## config.mk

```make
export PLATFORM = asap7
export DESIGN_NAME = ibex_core_controller
export DESIGN_NICKNAME = d
export VERILOG_FILES = /design/src/rtl/ibex_ctrl_pkg.sv /design/src/rtl/ibex_ctrl_irq_prio.sv /design/src/rtl/ibex_core_controller.sv
export SDC_FILE = /design/constraint.sdc
export NUM_CORES = 1
export LEC_CHECK = 0
export BUFFER_PORTS_ARGS = -buffer_cell BUFx3_ASAP7_75t_R
export CAP_MARGIN = 15
export CORE_ASPECT_RATIO = 0.9
export CORE_UTILIZATION = 38
export CORNER = TC
export CTS_CLUSTER_DIAMETER = 5
export DETAILED_ROUTE_END_ITERATION = 12
export HOLD_SLACK_MARGIN = 3.0
export PLACE_DENSITY = 0.8
export SYNTH_ARGS = -nofsm -noshare
export SYNTH_HDL_FRONTEND = slang
export SYNTH_HIERARCHICAL = 1
export SYNTH_MINIMUM_KEEP_SIZE = 0
export SYNTH_SLANG_ARGS = --single-unit
```

## constraint.sdc

```tcl
# times in ps, capacitances in fF
create_clock -name clk_i -period 274 [get_ports clk_i]
set_input_delay 27.4 -clock clk_i [delete_from_list [all_inputs] [get_ports clk_i]]
set_output_delay 27.4 -clock clk_i [all_outputs]
set_load 2 [all_outputs]
```

## src/rtl/ibex_ctrl_pkg.sv

```systemverilog
// Shared encodings for the ID-stage controller: FSM states, PC/exception mux selects and cause codes.
// Pure declarations: no latency and no handshake.
package ibex_ctrl_pkg;

  typedef enum logic [3:0] {
    RESET, BOOT_SET, WAIT_SLEEP, SLEEP, FIRST_FETCH,
    DECODE, FLUSH, IRQ_TAKEN, DBG_TAKEN_IF, DBG_TAKEN_ID
  } ctrl_fsm_e;

  typedef enum logic [2:0] {
    PC_BOOT = 3'd0,
    PC_JUMP = 3'd1,
    PC_EXC  = 3'd2,
    PC_ERET = 3'd3,
    PC_DRET = 3'd4
  } pc_sel_e;

  typedef enum logic [1:0] {
    EXC_PC_EXC     = 2'd0,
    EXC_PC_IRQ     = 2'd1,
    EXC_PC_DBD     = 2'd2,
    EXC_PC_DBG_EXC = 2'd3
  } exc_pc_sel_e;

  // Interrupt causes carry bit 5 set; synchronous exceptions do not.
  typedef enum logic [5:0] {
    EXC_CAUSE_INSN_ADDR_FAULT  = 6'h01,
    EXC_CAUSE_ILLEGAL_INSN     = 6'h02,
    EXC_CAUSE_BREAKPOINT       = 6'h03,
    EXC_CAUSE_LOAD_ACCESS      = 6'h05,
    EXC_CAUSE_STORE_ACCESS     = 6'h07,
    EXC_CAUSE_ECALL_UMODE      = 6'h08,
    EXC_CAUSE_ECALL_MMODE      = 6'h0B,
    EXC_CAUSE_IRQ_SOFTWARE_M   = 6'h23,
    EXC_CAUSE_IRQ_TIMER_M      = 6'h27,
    EXC_CAUSE_IRQ_EXTERNAL_M   = 6'h2B,
    EXC_CAUSE_IRQ_NM           = 6'h3F
  } exc_cause_e;

  typedef enum logic [2:0] {
    DBG_CAUSE_NONE    = 3'd0,
    DBG_CAUSE_EBREAK  = 3'd1,
    DBG_CAUSE_HALTREQ = 3'd3,
    DBG_CAUSE_STEP    = 3'd4
  } dbg_cause_e;

  typedef enum logic [1:0] {
    PRIV_LVL_U = 2'b00,
    PRIV_LVL_S = 2'b01,
    PRIV_LVL_H = 2'b10,
    PRIV_LVL_M = 2'b11
  } priv_lvl_e;

endpackage

```

## src/rtl/ibex_ctrl_irq_prio.sv

```systemverilog
// Interrupt cause encoder: NMI > lowest fast IRQ > external > software > timer.
// Purely combinational, zero latency, no backpressure.
module ibex_ctrl_irq_prio
  import ibex_ctrl_pkg::*;
(
  input  logic        i_nmi,
  input  logic [14:0] i_mfip,
  input  logic        i_meip,
  input  logic        i_msip,
  input  logic        i_mtip,
  output logic [5:0]  o_cause
);

  // Assignments run lowest priority first so the last matching source wins.
  always_comb begin
    o_cause = EXC_CAUSE_IRQ_TIMER_M;
    if (i_mtip) o_cause = EXC_CAUSE_IRQ_TIMER_M;
    if (i_msip) o_cause = EXC_CAUSE_IRQ_SOFTWARE_M;
    if (i_meip) o_cause = EXC_CAUSE_IRQ_EXTERNAL_M;
    for (int i = 14; i >= 0; i--) begin
      if (i_mfip[i]) o_cause = {2'b11, i[3:0]};
    end
    if (i_nmi) o_cause = EXC_CAUSE_IRQ_NM;
  end

endmodule

```

## src/rtl/ibex_core_controller.sv

```systemverilog
// ID-stage control FSM: boot, fetch, sleep, exceptions, interrupts and debug entry/exit.
// Selects/strobes are combinational from state; mode flags and ctrl_busy_o register on the next edge; stalls hold ID.
module ibex_core_controller
  import ibex_ctrl_pkg::*;
(
  input  logic        clk_i,
  input  logic        rst_i,
  input  logic        fetch_enable_i,
  output logic        ctrl_busy_o,
  input  logic        illegal_insn_i,
  input  logic        ecall_insn_i,
  input  logic        mret_insn_i,
  input  logic        dret_insn_i,
  input  logic        wfi_insn_i,
  input  logic        ebrk_insn_i,
  input  logic        csr_pipe_flush_i,
  input  logic        instr_valid_i,
  input  logic [31:0] instr_i,
  input  logic [15:0] instr_compressed_i,
  input  logic        instr_is_compressed_i,
  input  logic        instr_fetch_err_i,
  input  logic [31:0] pc_id_i,
  output logic        instr_valid_clear_o,
  output logic        id_in_ready_o,
  output logic        instr_req_o,
  output logic        pc_set_o,
  output logic [2:0]  pc_mux_o,
  output logic [1:0]  exc_pc_mux_o,
  output logic [5:0]  exc_cause_o,
  input  logic [31:0] lsu_addr_last_i,
  input  logic        load_err_i,
  input  logic        store_err_i,
  input  logic        branch_set_i,
  input  logic        jump_set_i,
  output logic [31:0] csr_mtval_o,
  input  logic        csr_mstatus_mie_i,
  input  logic        csr_mstatus_tw_i,
  input  logic        irq_pending_i,
  input  logic        irq_nm_i,
  input  logic        csr_msip_i,
  input  logic        csr_mtip_i,
  input  logic        csr_meip_i,
  input  logic [14:0] csr_mfip_i,
  input  logic        debug_req_i,
  input  logic        debug_single_step_i,
  input  logic        debug_ebreakm_i,
  input  logic        debug_ebreaku_i,
  input  logic [1:0]  priv_mode_i,
  output logic        debug_mode_o,
  output logic [2:0]  debug_cause_o,
  output logic        debug_csr_save_o,
  output logic        csr_save_if_o,
  output logic        csr_save_id_o,
  output logic        csr_save_cause_o,
  output logic        csr_restore_mret_id_o,
  output logic        csr_restore_dret_id_o,
  input  logic        stall_lsu_i,
  input  logic        stall_multdiv_i,
  input  logic        stall_jump_i,
  input  logic        stall_branch_i,
  output logic        perf_jump_o,
  output logic        perf_tbranch_o
);

  ctrl_fsm_e r_state, w_next;
  logic r_debug_mode, r_nmi_mode, r_step_pending, r_ctrl_busy;
  logic w_debug_mode_d, w_nmi_mode_d, w_step_pending_d;
  logic w_halt_if, w_retain_id, w_flush_id, w_exc;
  logic w_stall, w_illegal, w_exc_req, w_special_req, w_handle_irq, w_enter_debug, w_ebreak_into_debug;
  logic [5:0] w_irq_cause;

  assign w_stall   = stall_lsu_i | stall_multdiv_i | stall_jump_i | stall_branch_i;
  assign w_illegal = illegal_insn_i | (dret_insn_i & ~r_debug_mode) |
                     ((priv_mode_i == PRIV_LVL_U) & (mret_insn_i | (wfi_insn_i & csr_mstatus_tw_i)));
  assign w_exc_req = instr_valid_i & (ecall_insn_i | ebrk_insn_i | w_illegal | instr_fetch_err_i);
  assign w_special_req = mret_insn_i | dret_insn_i | wfi_insn_i | csr_pipe_flush_i |
                         w_exc_req | load_err_i | store_err_i;
  assign w_handle_irq  = ~r_debug_mode & ~r_nmi_mode & (irq_nm_i | (irq_pending_i & csr_mstatus_mie_i));
  assign w_enter_debug = (debug_req_i | r_step_pending) & ~r_debug_mode;
  assign w_ebreak_into_debug = (priv_mode_i == PRIV_LVL_M) ? debug_ebreakm_i :
                               (priv_mode_i == PRIV_LVL_U) ? debug_ebreaku_i : 1'b0;

  ibex_ctrl_irq_prio u_irq_prio (
    .i_nmi   (irq_nm_i),
    .i_mfip  (csr_mfip_i),
    .i_meip  (csr_meip_i),
    .i_msip  (csr_msip_i),
    .i_mtip  (csr_mtip_i),
    .o_cause (w_irq_cause)
  );

  always_comb begin
    w_next = r_state;
    w_debug_mode_d = r_debug_mode;
    w_nmi_mode_d = r_nmi_mode;
    w_step_pending_d = r_step_pending;
    w_halt_if = 1'b0;
    w_retain_id = 1'b0;
    w_flush_id = 1'b0;
    w_exc = 1'b0;
    instr_req_o = 1'b1;
    pc_set_o = 1'b0;
    pc_mux_o = PC_BOOT;
    exc_pc_mux_o = EXC_PC_EXC;
    exc_cause_o = '0;
    csr_mtval_o = '0;
    debug_cause_o = DBG_CAUSE_NONE;
    debug_csr_save_o = 1'b0;
    csr_save_if_o = 1'b0;
    csr_save_id_o = 1'b0;
    csr_save_cause_o = 1'b0;
    csr_restore_mret_id_o = 1'b0;
    csr_restore_dret_id_o = 1'b0;
    perf_jump_o = 1'b0;
    perf_tbranch_o = 1'b0;
    case (r_state)
      RESET: begin
        instr_req_o = 1'b0;
        w_halt_if = 1'b1;
        w_retain_id = 1'b1;
        if (fetch_enable_i) w_next = BOOT_SET;
      end
      BOOT_SET: begin
        w_halt_if = 1'b1;
        pc_set_o = 1'b1;
        pc_mux_o = PC_BOOT;
        w_next = FIRST_FETCH;
      end
      FIRST_FETCH: begin
        if (w_handle_irq) w_next = IRQ_TAKEN;
        else if (w_enter_debug) w_next = DBG_TAKEN_IF;
        else if (id_in_ready_o) w_next = DECODE;
      end
      DECODE: begin
        if (instr_valid_i & w_special_req) begin
          w_halt_if = 1'b1;
          w_retain_id = 1'b1;
          w_next = FLUSH;
        end else begin
          if (branch_set_i | jump_set_i) begin
            pc_set_o = 1'b1;
            pc_mux_o = PC_JUMP;
            perf_tbranch_o = branch_set_i;
            perf_jump_o = jump_set_i;
          end
          if (instr_valid_i & ~w_stall & debug_single_step_i & ~r_debug_mode)
            w_step_pending_d = 1'b1;
          if (~w_stall & w_enter_debug) begin
            w_halt_if = 1'b1;
            w_next = DBG_TAKEN_IF;
          end else if (~w_stall & w_handle_irq) begin
            w_halt_if = 1'b1;
            w_next = IRQ_TAKEN;
          end
        end
      end
      IRQ_TAKEN: begin
        pc_set_o = 1'b1;
        pc_mux_o = PC_EXC;
        exc_pc_mux_o = EXC_PC_IRQ;
        csr_save_if_o = 1'b1;
        csr_save_cause_o = 1'b1;
        exc_cause_o = w_irq_cause;
        if (irq_nm_i) w_nmi_mode_d = 1'b1;
        w_next = DECODE;
      end
      DBG_TAKEN_IF: begin
        pc_set_o = 1'b1;
        pc_mux_o = PC_EXC;
        exc_pc_mux_o = EXC_PC_DBD;
        csr_save_if_o = 1'b1;
        debug_csr_save_o = 1'b1;
        debug_cause_o = r_step_pending ? DBG_CAUSE_STEP : DBG_CAUSE_HALTREQ;
        w_debug_mode_d = 1'b1;
        w_step_pending_d = 1'b0;
        w_next = DECODE;
      end
      DBG_TAKEN_ID: begin
        w_flush_id = 1'b1;
        pc_set_o = 1'b1;
        pc_mux_o = PC_EXC;
        exc_pc_mux_o = EXC_PC_DBD;
        csr_save_id_o = 1'b1;
        debug_csr_save_o = 1'b1;
        debug_cause_o = DBG_CAUSE_EBREAK;
        w_debug_mode_d = 1'b1;
        w_next = DECODE;
      end
      FLUSH: begin
        w_halt_if = 1'b1;
        w_flush_id = 1'b1;
        w_next = DECODE;
        if (instr_valid_i & instr_fetch_err_i) begin
          w_exc = 1'b1;
          exc_cause_o = EXC_CAUSE_INSN_ADDR_FAULT;
          csr_mtval_o = pc_id_i;
        end else if (instr_valid_i & w_illegal) begin
          w_exc = 1'b1;
          exc_cause_o = EXC_CAUSE_ILLEGAL_INSN;
          csr_mtval_o = instr_is_compressed_i ? {16'b0, instr_compressed_i} : instr_i;
        end else if (instr_valid_i & ecall_insn_i) begin
          w_exc = 1'b1;
          exc_cause_o = (priv_mode_i == PRIV_LVL_M) ? EXC_CAUSE_ECALL_MMODE : EXC_CAUSE_ECALL_UMODE;
        end else if (instr_valid_i & ebrk_insn_i) begin
          // Debug entry via ebreak must not disturb the M-mode trap CSRs.
          if (r_debug_mode) begin
            pc_set_o = 1'b1;
            pc_mux_o = PC_EXC;
            exc_pc_mux_o = EXC_PC_DBD;
          end else if (w_ebreak_into_debug) begin
            w_next = DBG_TAKEN_ID;
          end else begin
            w_exc = 1'b1;
            exc_cause_o = EXC_CAUSE_BREAKPOINT;
          end
        end else if (load_err_i) begin
          w_exc = 1'b1;
          exc_cause_o = EXC_CAUSE_LOAD_ACCESS;
          csr_mtval_o = lsu_addr_last_i;
        end else if (store_err_i) begin
          w_exc = 1'b1;
          exc_cause_o = EXC_CAUSE_STORE_ACCESS;
          csr_mtval_o = lsu_addr_last_i;
        end else begin
          if (instr_valid_i & mret_insn_i) begin
            pc_set_o = 1'b1;
            pc_mux_o = PC_ERET;
            csr_restore_mret_id_o = 1'b1;
            w_nmi_mode_d = 1'b0;
          end else if (instr_valid_i & dret_insn_i) begin
            pc_set_o = 1'b1;
            pc_mux_o = PC_DRET;
            csr_restore_dret_id_o = 1'b1;
            w_debug_mode_d = 1'b0;
          end else if (instr_valid_i & wfi_insn_i & ~r_debug_mode & ~debug_single_step_i) begin
            w_next = WAIT_SLEEP;
          end
          if (w_enter_debug) w_next = DBG_TAKEN_IF;
        end
        if (w_exc) begin
          pc_set_o = 1'b1;
          pc_mux_o = PC_EXC;
          exc_pc_mux_o = r_debug_mode ? EXC_PC_DBG_EXC : EXC_PC_EXC;
          csr_save_id_o = 1'b1;
          csr_save_cause_o = 1'b1;
        end
      end
      WAIT_SLEEP: begin
        instr_req_o = 1'b0;
        w_halt_if = 1'b1;
        w_flush_id = 1'b1;
        w_next = SLEEP;
      end
      SLEEP: begin
        instr_req_o = 1'b0;
        w_halt_if = 1'b1;
        if (irq_pending_i | irq_nm_i | debug_req_i) w_next = FIRST_FETCH;
      end
      default: w_next = RESET;
    endcase
  end

  assign id_in_ready_o       = ~w_stall & ~w_halt_if;
  assign instr_valid_clear_o = ~(w_stall | w_retain_id) | w_flush_id;
  assign debug_mode_o        = r_debug_mode;
  assign ctrl_busy_o         = r_ctrl_busy;

  always_ff @(posedge clk_i) begin
    if (rst_i) begin
      r_state        <= RESET;
      r_debug_mode   <= 1'b0;
      r_nmi_mode     <= 1'b0;
      r_step_pending <= 1'b0;
      r_ctrl_busy    <= 1'b0;
    end else begin
      r_state        <= w_next;
      r_debug_mode   <= w_debug_mode_d;
      r_nmi_mode     <= w_nmi_mode_d;
      r_step_pending <= w_step_pending_d;
      r_ctrl_busy    <= (w_next != SLEEP) && (w_next != RESET);
    end
  end

endmodule

```

# [After elaboration in Yosys (flattened, before gate mapping)]
# Index checks and enable logic that the tools add are counted.
[word_totals] out_inout_bits=60 regBits=8
[op_classes] muxes=160 bitwise_logic=52 eq_ne=23 n_reduce_logical=17
[ops] cell="$mux W32" n=8
[ops] cell="$mux W5" n=16
[ops] cell="$mux W1" n=74
[ops] cell="$mux W4" n=18
[ops] cell="$mux W3" n=16
[ops] cell="$pmux W4 S8" n=1
[ops] cell="$and A1 B1 Y1" n=24
[ops] cell="$mux W6" n=4
[ops] cell="$ne A2 B2 Y1 const B" n=12
[ops] cell="$mux W2" n=11
[ops] cell="$or A1 B1 Y1" n=22
[ops] cell="$reduce_and A9 Y1" n=2
[ops] cell="$eq A4 B3 Y1 const B" n=4
[ops] cell="$pmux W1 S2" n=7
[ops] cell="$pmux W6 S2" n=1
[ops] cell="$pmux W3 S3" n=1
[ops] cell="$reduce_or A3 Y1" n=3
[ops] cell="$eq A4 B2 Y1 const B" n=2
[ops] cell="$eq A4 B4 Y1 const B" n=2
[ops] cell="$not A1 Y1" n=6
[ops] cell="$pmux W2 S3" n=1
[ops] cell="$pmux W3 S2" n=1
[ops] cell="$reduce_bool A2 Y1" n=3
[ops] cell="$reduce_or A5 Y1" n=1
[ops] cell="other kinds (11)" n=12

# [Longest topological paths before layout]
# Gate-level depths: netlist of the first run.
[depth] ltp_word=21 depth_mapped=8 ltp_nobuf=7

# [Modules after synthesis]
# Netlist of the first run, hierarchy kept.
[modules_own_cells] module="ibex_core_controller" seq_area_each_um2=2.333 instances=1 area_per_inst_um2=30.356 cells_each=290
[modules_own_cells] module="ibex_ctrl_irq_prio" seq_area_each_um2=0.000 instances=1 area_per_inst_um2=3.368 cells_each=39

# [Worst setup path before layout of the first run]
# No wires, ideal clock.
[synth_timing] path_kind="reg2reg" from="register r_state[1]" to="register r_ctrl_busy (netlist: ctrl_busy_o)" stages_incl_launch_ff=8 t_arrival_ps=282.8 required_time_ps=254.1 path_slack_ps=-28.7 synth_period_minus_slack_ps=302.7 path_cell_list="DFFHQNx1 > INVx2 > OR4x1 > AO21x1 > OA211x2 > OA211x2 > XNOR2x1 > OA31x2"
[synth_via] elab_chain_cells=11 word_cells_on_any_way=27 classes_between="eq/ne: 10; mux: 10; bitwise: 2; reduce/logical: 5"
[synth_lines] element="start, declared" line="ibex_core_controller.sv:65" text="ctrl_fsm_e r_state, w_next;"
[synth_lines] element="start signal, assigned" line="ibex_core_controller.sv:276" text="r_state <= w_next;"
[synth_lines] element="$eq A4 B2 Y1 (tied with other cells)" line="ibex_core_controller.sv:116" text="case (r_state)"
[synth_lines] element="$reduce_or A5 Y1 (no source line)"
[synth_lines] element="$pmux W1 S2" line="ibex_core_controller.sv:116"
[synth_lines] element="$not A1 Y1" line="ibex_core_controller.sv:263" text="assign id_in_ready_o = ~w_stall & ~w_halt_if;"
[synth_lines] element="$and A1 B1 Y1" line="ibex_core_controller.sv:263"
[synth_lines] element="$mux W4" line="ibex_core_controller.sv:132" text="else if (id_in_ready_o) w_next = DECODE;"
[synth_lines] element="$mux W4" line="ibex_core_controller.sv:131" text="else if (w_enter_debug) w_next = DBG_TAKEN_IF;"
[synth_lines] element="$mux W4" line="ibex_core_controller.sv:130" text="if (w_handle_irq) w_next = IRQ_TAKEN;"
[synth_lines] element="$pmux W4 S8 *" line="ibex_core_controller.sv:116"
[synth_lines] element="$ne A4 B2 Y1 / $reduce_bool A4 Y1 (equally long branches)" line="ibex_core_controller.sv:280" text="r_ctrl_busy <= (w_next != SLEEP) && (w_next != RESET);"
[synth_lines] element="$logic_and A1 B1 Y1 *" line="ibex_core_controller.sv:280"
[synth_lines] element="end signal, assigned" line="ibex_core_controller.sv:280"
[synth_lines] element="end, declared" line="ibex_core_controller.sv:66" text="logic r_debug_mode, r_nmi_mode, r_step_pending, r_ctrl_busy;"
# Every way passes the cells marked *; elsewhere a longest branch is shown, timed or not.
# A chain may end at the register's enable or synchronous reset.

# [Worst setup path after layout of the first run]
[layout_timing] from="register r_debug_mode (netlist: debug_mode_o)" to="output port csr_mtval_o[7]"
[layout_via] elab_chain_cells=8
[layout_lines] element="start, declared" line="ibex_core_controller.sv:66"
[layout_lines] element="start signal, assigned" line="ibex_core_controller.sv:277" text="r_debug_mode <= w_debug_mode_d;"
[layout_lines] element="$not A1 Y1" line="ibex_core_controller.sv:73" text="assign w_illegal = illegal_insn_i | (dret_insn_i & ~r_debug_mode) |"
[layout_lines] element="$and A1 B1 Y1" line="ibex_core_controller.sv:73"
[layout_lines] element="$or A1 B1 Y1 (2 in series)" line="ibex_core_controller.sv:73"
[layout_lines] element="$and A1 B1 Y1" line="ibex_core_controller.sv:197" text="end else if (instr_valid_i & w_illegal) begin"
[layout_lines] element="$mux W32" line="ibex_core_controller.sv:197"
[layout_lines] element="$mux W32" line="ibex_core_controller.sv:193" text="if (instr_valid_i & instr_fetch_err_i) begin"
[layout_lines] element="$mux W32" line="ibex_core_controller.sv:116"
[layout_lines] element="end, declared" line="ibex_core_controller.sv:35" text="output logic [31:0] csr_mtval_o,"
# Every way passes these cells.

==> reports/results.ini, run 1 <==
[clock_network]
clock_latency_ps=38
cts_inserted_buffers=3
clockRootBuffer=BUFx2
cts_buffer_depth=2
clkTransAtPathRegs_ps=15
cts_max_level=1
cts_sinks=8
cts_tree=built

[synthesis]
postSynthAreaPerCell_um2=0.103
synth_top_area_share_pct=14.3
netlist_area_um2=33.7
synth_cell_types=36
syn_inst=329
synth_top_area_cell=AO221x1
synth_nets=490
synthFlopType=DFFHQNx1
async_flop_share_pct=0
yosysWarnings=33
ys_ff_latch=8
seq_area_frac_synth_pct=6.92
synth_top_cells_by_area=AO221x1 14%, OA211x2 14%, AO21x1 9.3%

[worst_setup_path]
cpPeakStageDelay_ps=52
cp.arrival_ps=288
crit_path_end_kind=primary output
crit_fanout=9
crit_buf_inv=1
setup.worst_path.start_class=flip-flop
crit_path_top_delay_cell=DFFHQNx1
crit_family=compound AO/OA/AOI/OAI gates
crit_type=flip-flop to primary output
worstPathRequired_ps=247
crit_path_cell_trace=AO221x2, NAND2x2, AND3x4, AO221x1, OA211x2, BUFx6f

[power]
comb_power_share_pct=83.1
switching_share_pct=38.7
seqPwrFrac_pct=12.0
p_sw_uw=177
p_per_area_nw_per_um2=7040
internal_power_uw=280
p_clk_share_pct=5.0
p_leak_uw=0.0805
peakVddDrop_v=0.00366

[floorplanning]
fp.coreArea_um2=85.4
num_rows=32
die_area_um2=130
die_y_um=10.9
io_pins=221
start_util_pct=39.5
die_x_um=11.9

[placement]
dpl_worst_slack_ps=-16.6
dp_hpwl_um=1220
io_buffer_count=219
place_congestion=0.595
place_area_um2=57.7

[layout]
syn_to_final_growth_pct=92.4
final.fill_count=434
design_area_um2=64.9
regArea_um2=2.33
fin_nets=766
final_cell_mix=242 x BUFx3, 48 x BUFx6f, 41 x OA211x2
final_util_pct=76.0
final_common_cell=BUFx3
multi_input_area_um2=30.6
drive_above_1_share_pct=70.5
n_antenna_cell=0

[route]
route.m3.wl_um=703
m2_length_um=450
wl_m4_um=273
drc=0
vias_per_cell=7.52
drtPass1Iterations=4
top_layer=M5
wl_per_cell_um=2.41
vias=5014
wirelength_um=1610
drt_iter0_markers=205
antenna_left=0

[global_routing]
grt_max_degree=35
first_global_vias=4828
track_usage_pct=14.2
grt_first_pass_wirelength_um=2370
grt-ovfl-total=0

[timing]
finalCritPeriodShare_pct=115
finalCriticalPeriod_ps=315
max_freq_mhz=3170
worst_slew_pin_slew_ps=111
rsz0062_at_grt=yes
setup_slack_ps=-41.5
slew_viol_final=0
final-setup-viol-count=53
finalHoldViolations=0
setup-tns-final_ps=-1729
maxSlewHeadroom_pct=65.4
skew_ps=1.65

[min_path]
hp-class=input port to flip-flop

[run_status]
status=finished, violations left
violations=negative setup slack

[job]
cap_violations=0

synthesized netlist by cell type (3+ instances only):
library cell and number:
AOI21x1 6, AND3x1 12, AO21x1 36, OA211x2 41
DFFHQNx1 8, NAND2x1 10, INVx1 28, AO221x1 33
OAI21x1 3, OR2x2 5, AND5x1 3, AND2x2 31
OA21x2 18, AND4x1 8, OR4x1 12, OR3x1 12
BUFx2 23, NOR2x1 17
flip-flops by register name (all words and copies together), names as in the netlist:
register and flops:
r_nmi_mode 1, debug_mode_o 1, ctrl_busy_o 1, r_state 4
r_step_pending 1
cell type report:
| cell class | count | area share [%] |
|---|---|---|
| clock buffer | 3 | 0.337 |
| inverter | 30 | 2.20 |
| multi-input combinational | 269 | 47.2 |
| sequential | 8 | 3.59 |
| tap | 64 | 2.88 |
| tie | 1 | 0.0674 |
| timing repair buffer | 292 | 43.7 |
worst register-to-register path: stages (launching register included):
cell and delay [ps]:
DFFHQNx1 59, INVx2 12, OR3x1 41, OR2x2 35
BUFx6f 21, AO21x1 21, OA211x2 42, XNOR2x1 17
OA31x2 28
power by group through the flow:
stage / combinational [uW] / sequential (uW) / clock [uW]
floorplan: 192 / 54.8 / 0
global placement: 326 / 55.1 / 0
detailed placement: 330 / 55.3 / 0
CTS: 360 / 54.1 / 22.8
global route: 390 / 54.8 / 24.6
finish: 379 / 54.6 / 22.7
per-layer routing:
layer | GRT usage (%) | vias up
M2 | 28.5 | 2470
M5 | 8.63 | 0
M7 | 0 | -
M1 | - | 1836
M6 | 0 | 0
M4 | 6.29 | 163
M3 | 26.5 | 545
through the flow:
step | hold slack [ps] | power, uW | instances
finish | 16.6 | 457 | 667
CTS | 16.7 | 437 | 661
detailed placement | 43.5 | 385 | 634
global placement | 43.0 | 381 | 634
global route | 16.9 | 470 | 667
floorplan | 24.6 | 247 | 329
cells by family after synthesis:
| family | Yosys count | synth area share, % |
|---|---|---|
| compound gates | 148 | 51.1 |
| simple gates | 115 | 31.5 |
| buf+inv | 56 | 9.81 |
| flops | 8 | 6.92 |
| xor+xnor | 1 | 0.519 |
| other cells | 1 | 0.130 |
timing repair:
item | CTS | global route
pin swaps | 23 | 14
resized for setup | 71 | 21
setup endpoints to repair | 57 | 57
setup buffers | 20 | 11
hold buffers | 1 | 0
hold endpoints to repair | 1 | 0
gates cloned | 5 | 2
worst paths after layout:
path	from	endpoint	slack, ps	cells past startpoint
max	debug_mode_o$_SDFFE_PP0P_	csr_mtval_o[7]	-41	6
min	rst_i	r_state[0]$_SDFF_PP0_	17	3
max reg2reg	r_state[0]$_SDFF_PP0_	ctrl_busy_o$_SDFF_PP0_	-12	8
min reg2reg	r_nmi_mode$_SDFFE_PP0P_	r_nmi_mode$_SDFFE_PP0P_	97	3
Note: power is estimated with default switching activity, not from simulation.
==> run 2: changes to the inputs <==
--- a/config.mk
+++ b/config.mk
@@ -13,6 +13,7 @@
 export CTS_CLUSTER_DIAMETER = 5
 export DETAILED_ROUTE_END_ITERATION = 12
 export HOLD_SLACK_MARGIN = 3.0
+export MAX_ROUTING_LAYER = M5
 export PLACE_DENSITY = 0.8
 export SYNTH_ARGS = -nofsm -noshare
 export SYNTH_HDL_FRONTEND = slang
==> reports/results.ini, run 2 (synthesized netlist as in run 1, its figures left out) <==
[timing]
final-setup-viol-count=55  ; +3.8%
rsz0062_at_grt=yes
slew_viol_final=0  ; unchanged
setup_slack_ps=-41.2  ; +0.292 ps
finalCriticalPeriod_ps=315  ; -0.292 ps
finalHoldViolations=0  ; unchanged
finalCritPeriodShare_pct=115  ; about the same
timing.hold.ws_ps=16.9  ; +0.368 ps
maxSlewHeadroom_pct=65.2  ; -0.15 points
worst_slew_pin_slew_ps=111  ; +0.474 ps
skew_ps=1.97  ; +0.319 ps
max_freq_mhz=3170  ; about the same

[global_routing]
grt_first_pass_wirelength_um=2330  ; -1.6%
grt_max_degree=37  ; +5.7%
first_global_vias=4727  ; -2.1%
track_usage_pct=18.0  ; +3.8 points
grt-ovfl-total=0  ; unchanged

[route]
top_layer=M5
wl_per_cell_um=2.40  ; -0.31%
antenna_left=0  ; unchanged
vias=4975  ; -0.78%
drtPass1Iterations=4  ; unchanged
m2_length_um=450  ; unchanged
route.m3.wl_um=679  ; -3.4%
wl_m4_um=271  ; -0.73%
vias_per_cell=7.57  ; +0.73%
drc=0  ; unchanged
wirelength_um=1580  ; -1.8%
drt_iter0_markers=117  ; -43%

[worst_setup_path]
worstPathRequired_ps=247  ; about the same
cpPeakStageDelay_ps=52  ; about the same
crit_type=flip-flop to primary output
crit_path_cell_trace=AO221x2, NAND2x2, AND3x4, AO221x1, OA211x2, BUFx6f
cp.arrival_ps=288  ; about the same
crit_fanout=16  ; +7
crit_path_end_kind=primary output
crit_path_top_delay_cell=DFFHQNx1
setup.worst_path.start_class=flip-flop

[power]
p_per_area_nw_per_um2=7270  ; +3.3%
p_leak_uw=0.0791  ; -1.7%
p_total_uw=460  ; +0.82%
peakVddDrop_v=0.00334  ; -8.7%

[floorplanning]
die_area_um2=130  ; unchanged
start_util_pct=39.5  ; unchanged
fp.coreArea_um2=85.4  ; unchanged
die_y_um=10.9  ; unchanged
num_rows=32  ; unchanged
io_pins=221  ; unchanged
die_x_um=11.9  ; unchanged

[placement]
dp_hpwl_um=1220  ; about the same
dpl_worst_slack_ps=-16.3  ; +0.358 ps
place_area_um2=57.5  ; -0.25%
io_buffer_count=219  ; unchanged
place_congestion=0.679  ; +14%

[clock_network]
cts_sinks=8  ; unchanged
clkTransAtPathRegs_ps=15  ; about the same
cts_inserted_buffers=3  ; unchanged
clock_latency_ps=37  ; about the same
cts_max_level=1  ; unchanged
cts_buffer_depth=2  ; unchanged
cts_tree=built
clockRootBuffer=BUFx2

[layout]
regMostFlops=r_state
final_cell_mix=230 x BUFx3, 53 x BUFx6f, 41 x OA211x2
design_area_um2=63.3  ; -2.4%
n_antenna_cell=0  ; unchanged
fin_nets=756  ; -1.3%
final_common_cell=BUFx3
largest_reg_flops=4  ; unchanged
drive_above_1_share_pct=69.0  ; -1.5 points
final_util_pct=74.2  ; -1.8 points
syn_to_final_growth_pct=87.8

[min_path]
hp-class=input port to flip-flop

[run_status]
status=finished, violations left
violations=negative setup slack

[job]
cap_violations=0  ; unchanged

run 2: path summary, 6_finish.rpt:
| kind | startpoint | endpoint | slack, ps | depth (start not counted) |
|---|---|---|---|---|
| max | debug_mode_o$_SDFFE_PP0P_ | csr_mtval_o[13] | -41 | 6 |
| min reg2reg | r_nmi_mode$_SDFFE_PP0P_ | r_nmi_mode$_SDFFE_PP0P_ | 97 | 3 |
| max reg2reg | r_state[3]$_SDFF_PP0_ | ctrl_busy_o$_SDFF_PP0_ | -22 | 9 |
| min | rst_i | r_state[0]$_SDFF_PP0_ | 17 | 3 |
run 2: power breakdown:
part | internal, uW | leakage, uW | switching, uW | total [uW]
clock | 11.2 | 0.000205 | 11.2 | 22.3
combinational | 224 | 0.0771 | 160 | 384
sequential | 48.8 | 0.00178 | 5.44 | 54.2
total | 284 | 0.0791 | 177 | 460
run 2: area by class of cell:
cell class	count	area (um^2)
tie	1	0.0437
multi-input combinational	267	29.6
clock buffer	3	0.219
timing repair buffer	284	27.9
fill	469	22.1
sequential	8	2.33
inverter	30	1.39
tap	64	1.87
run 2: repair_timing:
action | 4_1_cts | 5_1_grt
setup buffers | 12 | 5
resized for setup | 68 | 8
pin swaps | 14 | 8
setup endpoints to repair | 53 | 58
endpoints found under the hold margin | 1 | 0
hold buffers | 1 | 0
cloned | 3 | 1
run 2: metal layers:
layer | up-vias | global-route usage (%)
M1 | 1814 | -
M2 | 2460 | 28.0
M3 | 530 | 25.3
M4 | 171 | 6.29
M5 | 0 | 8.69
M6 | 0 | -
M7 | - | -
run 2: critical path, delay by kind of cell (launching register included):
| kind | cells | cell delay [ps] |
|---|---|---|
| buffers and inverters | 1 | 18 |
| AOI/OAI and AO/OA | 3 | 110 |
| and+or+nand+nor | 2 | 68 |
| DFF | 1 | 52 |
run 2: metrics by stage:
step,setup TNS (ps),std cells
floorplan,-135,329
global placement,-463,633
detailed placement,-523,633
CTS,-1608,652
global route,-2107,657
finish,-1726,657
==> run 3: changes to the inputs <==
--- a/config.mk
+++ b/config.mk
@@ -8,13 +8,14 @@
 export BUFFER_PORTS_ARGS = -buffer_cell BUFx3_ASAP7_75t_R
 export CAP_MARGIN = 15
 export CORE_ASPECT_RATIO = 0.9
-export CORE_UTILIZATION = 38
+export CORE_UTILIZATION = 42
 export CORNER = TC
 export CTS_CLUSTER_DIAMETER = 5
 export DETAILED_ROUTE_END_ITERATION = 12
 export HOLD_SLACK_MARGIN = 3.0
 export MAX_ROUTING_LAYER = M5
-export PLACE_DENSITY = 0.8
+export PLACE_DENSITY = 0.84
+export RECOVER_POWER = 25
 export SYNTH_ARGS = -nofsm -noshare
 export SYNTH_HDL_FRONTEND = slang
 export SYNTH_HIERARCHICAL = 1
==> constraint.sdc (replaced) <==
# times in ps, capacitances in fF
create_clock -name clk_i -period 380 [get_ports clk_i]
set_input_delay 38 -clock clk_i [delete_from_list [all_inputs] [get_ports clk_i]]
set_output_delay 38 -clock clk_i [all_outputs]
set_load 2 [all_outputs]
==> reports/results.ini, run 3 (synthesized netlist as in run 1, its figures left out) <==
[run_status]
status=finished, final reports clean

[timing]
finalCritPeriodShare_pct=96.2
worst_slew_pin_slew_ps=115  ; +3.75 ps
setup-tns-final_ps=0  ; +1726 ps
max_freq_mhz=2740
rsz0062_at_grt=no
finalCriticalPeriod_ps=366
final-setup-viol-count=0  ; -100%
maxSlewHeadroom_pct=64.0  ; -1.2 points
slew_viol_final=0  ; unchanged
finalHoldViolations=0  ; unchanged
skew_ps=3.86  ; +1.89 ps
setup_slack_ps=14.4  ; +55.6 ps
timing.hold.ws_ps=11.1  ; -5.88 ps

[clock_network]
postCtsSetupBuffers=0  ; -12
clock_latency_ps=39  ; +2 ps
clockRootBuffer=BUFx2
clkTransAtPathRegs_ps=18  ; +3 ps
cts_tree=built
cts_sinks=8  ; unchanged
cts_inserted_buffers=3  ; unchanged
cts_hold_buf=0  ; -1
cts_max_level=1  ; unchanged
cts_buffer_depth=2  ; unchanged
cts_resized=0  ; -100%

[global_routing]
track_usage_pct=16.4  ; -1.6 points
grt-ovfl-total=0  ; unchanged
grt_first_pass_wirelength_um=1980  ; -15%
grt_max_degree=37  ; unchanged
first_global_vias=4207  ; -11%

[worst_setup_path]
crit_top_cell=BUFx3
crit_type=flip-flop to primary output
r2r-end=ctrl_busy_o$_SDFF_PP0_
worstPathRequired_ps=342  ; +95 ps
cpPeakStageDelay_ps=56  ; +4 ps
cp.arrival_ps=328  ; +40 ps
crit_path_end_kind=primary output
crit_buf_inv=2  ; +1
rr_worst_depth=7  ; -2
crit_fanout=33  ; +17
crit_family=compound AO/OA/AOI/OAI gates
setup.worst_path.start_class=flip-flop
r2r_start=r_state[1]$_SDFF_PP0_
rrSetupSlack_ps=51  ; +73 ps
crit_path_cell_trace=AO221x2, NAND2x1, AND3x1, BUFx3, AO221x1, OA211x2, BUFx3
crit_path_top_delay_cell=DFFHQNx1

[route]
antenna_left=0  ; unchanged
route.m3.wl_um=565  ; -17%
drc=0  ; unchanged
vias=4359  ; -12%
wl_per_cell_um=2.20  ; -8.2%
wl_m4_um=217  ; -20%
m2_length_um=402  ; -11%
drtPass1Iterations=4  ; unchanged
wirelength_um=1310  ; -17%
drt_iter0_markers=153  ; +31%
vias_per_cell=7.34  ; -3.1%

[power]
p_per_area_nw_per_um2=4810  ; -34%
p_total_uw=257  ; -44%
p_leak_uw=0.0575  ; -27%
peakVddDrop_v=0.00234  ; -30%

[layout]
n_antenna_cell=0  ; unchanged
final_cell_mix=222 x BUFx3, 41 x OA211x2, 36 x AO21x1
regMostFlops=r_state
largest_reg_flops=4  ; unchanged
final_common_cell=BUFx3
syn_to_final_growth_pct=58.6
drive_above_1_share_pct=62.8  ; -6.2 points
design_area_um2=53.5  ; -16%
fin_nets=695  ; -8.1%

[job]
cap_violations=0  ; unchanged

[min_path]
hold_end=debug_mode_o$_SDFFE_PP0P_
hp-class=input port to flip-flop
hp-start=rst_i
hold_depth=2  ; -1

[placement]
io_buffer_count=219  ; unchanged
place_area_um2=53.3  ; -7.3%
dp_hpwl_um=1110  ; -9.2%
dpl_worst_slack_ps=37.2  ; +53.4 ps
place_congestion=0.677  ; -0.25%

[floorplanning]
num_rows=31  ; -3.1%
die_x_um=11.4  ; -4.1%
io_pins=221  ; unchanged
fp.coreArea_um2=78.6  ; -7.9%
start_util_pct=42.9  ; +3.4 points
die_y_um=10.5  ; -4.0%
die_area_um2=120  ; -7.9%

==> run 3: cell types whose count changed in the layout (fill, tap and decap cells not counted), sizes merged <==
cell / delta
AND3: -3
BUF: -58
==> run 3: final cells by class <==
type / count / area, um^2
inverter: 30 / 1.33
tie: 1 / 0.0437
timing repair buffer: 226 / 19.7
tap: 62 / 1.81
sequential: 8 / 2.33
fill: 464 / 25.2
clock buffer: 3 / 0.219
multi-input combinational: 264 / 28.0
==> run 3: report_power, final <==
group          leakage (uW)  internal, uW  total, uW  switching, uW
sequential          0.00178          35.1       42.8           7.68
clock              0.000205          8.07       16.9           8.82
combinational        0.0555           110        198           87.7
==> run 3: layer usage <==
| metal | global-route usage, % | up-vias | part of all wire, % |
|---|---|---|---|
| M1 | - | 1687 | - |
| M6 | - | 0 | 0 |
| M2 | 23.6 | 2142 | 31 |
| M3 | 23.5 | 411 | 43 |
| M7 | - | - | 0 |
| M4 | 8.43 | 119 | 17 |
| M5 | 6.72 | 0 | 9.4 |
==> run 3: how the worst max path moves through the flow <==
stage,cells past startpoint,endpoint,slack (ps),from
floorplan,7,ctrl_busy_o$_SDFF_PP0_,77,r_state[1]$_SDFF_PP0_
detailed placement,9,csr_mtval_o[27],37,mret_insn_i
CTS,7,csr_mtval_o[20],18,debug_mode_o$_SDFFE_PP0P_
finish,7,csr_mtval_o[20],14,debug_mode_o$_SDFFE_PP0P_
global route,7,csr_mtval_o[20],3,debug_mode_o$_SDFFE_PP0P_
global placement,9,csr_mtval_o[4],39,mret_insn_i
==> run 3: stage by stage <==
stage,cells,util (%)
2_1_floorplan,329,-
3_3_place_gp,591,67.8
3_5_place_dp,591,67.8
4_1_cts,594,68.1
5_1_grt,594,68.0
6_report,594,68.0
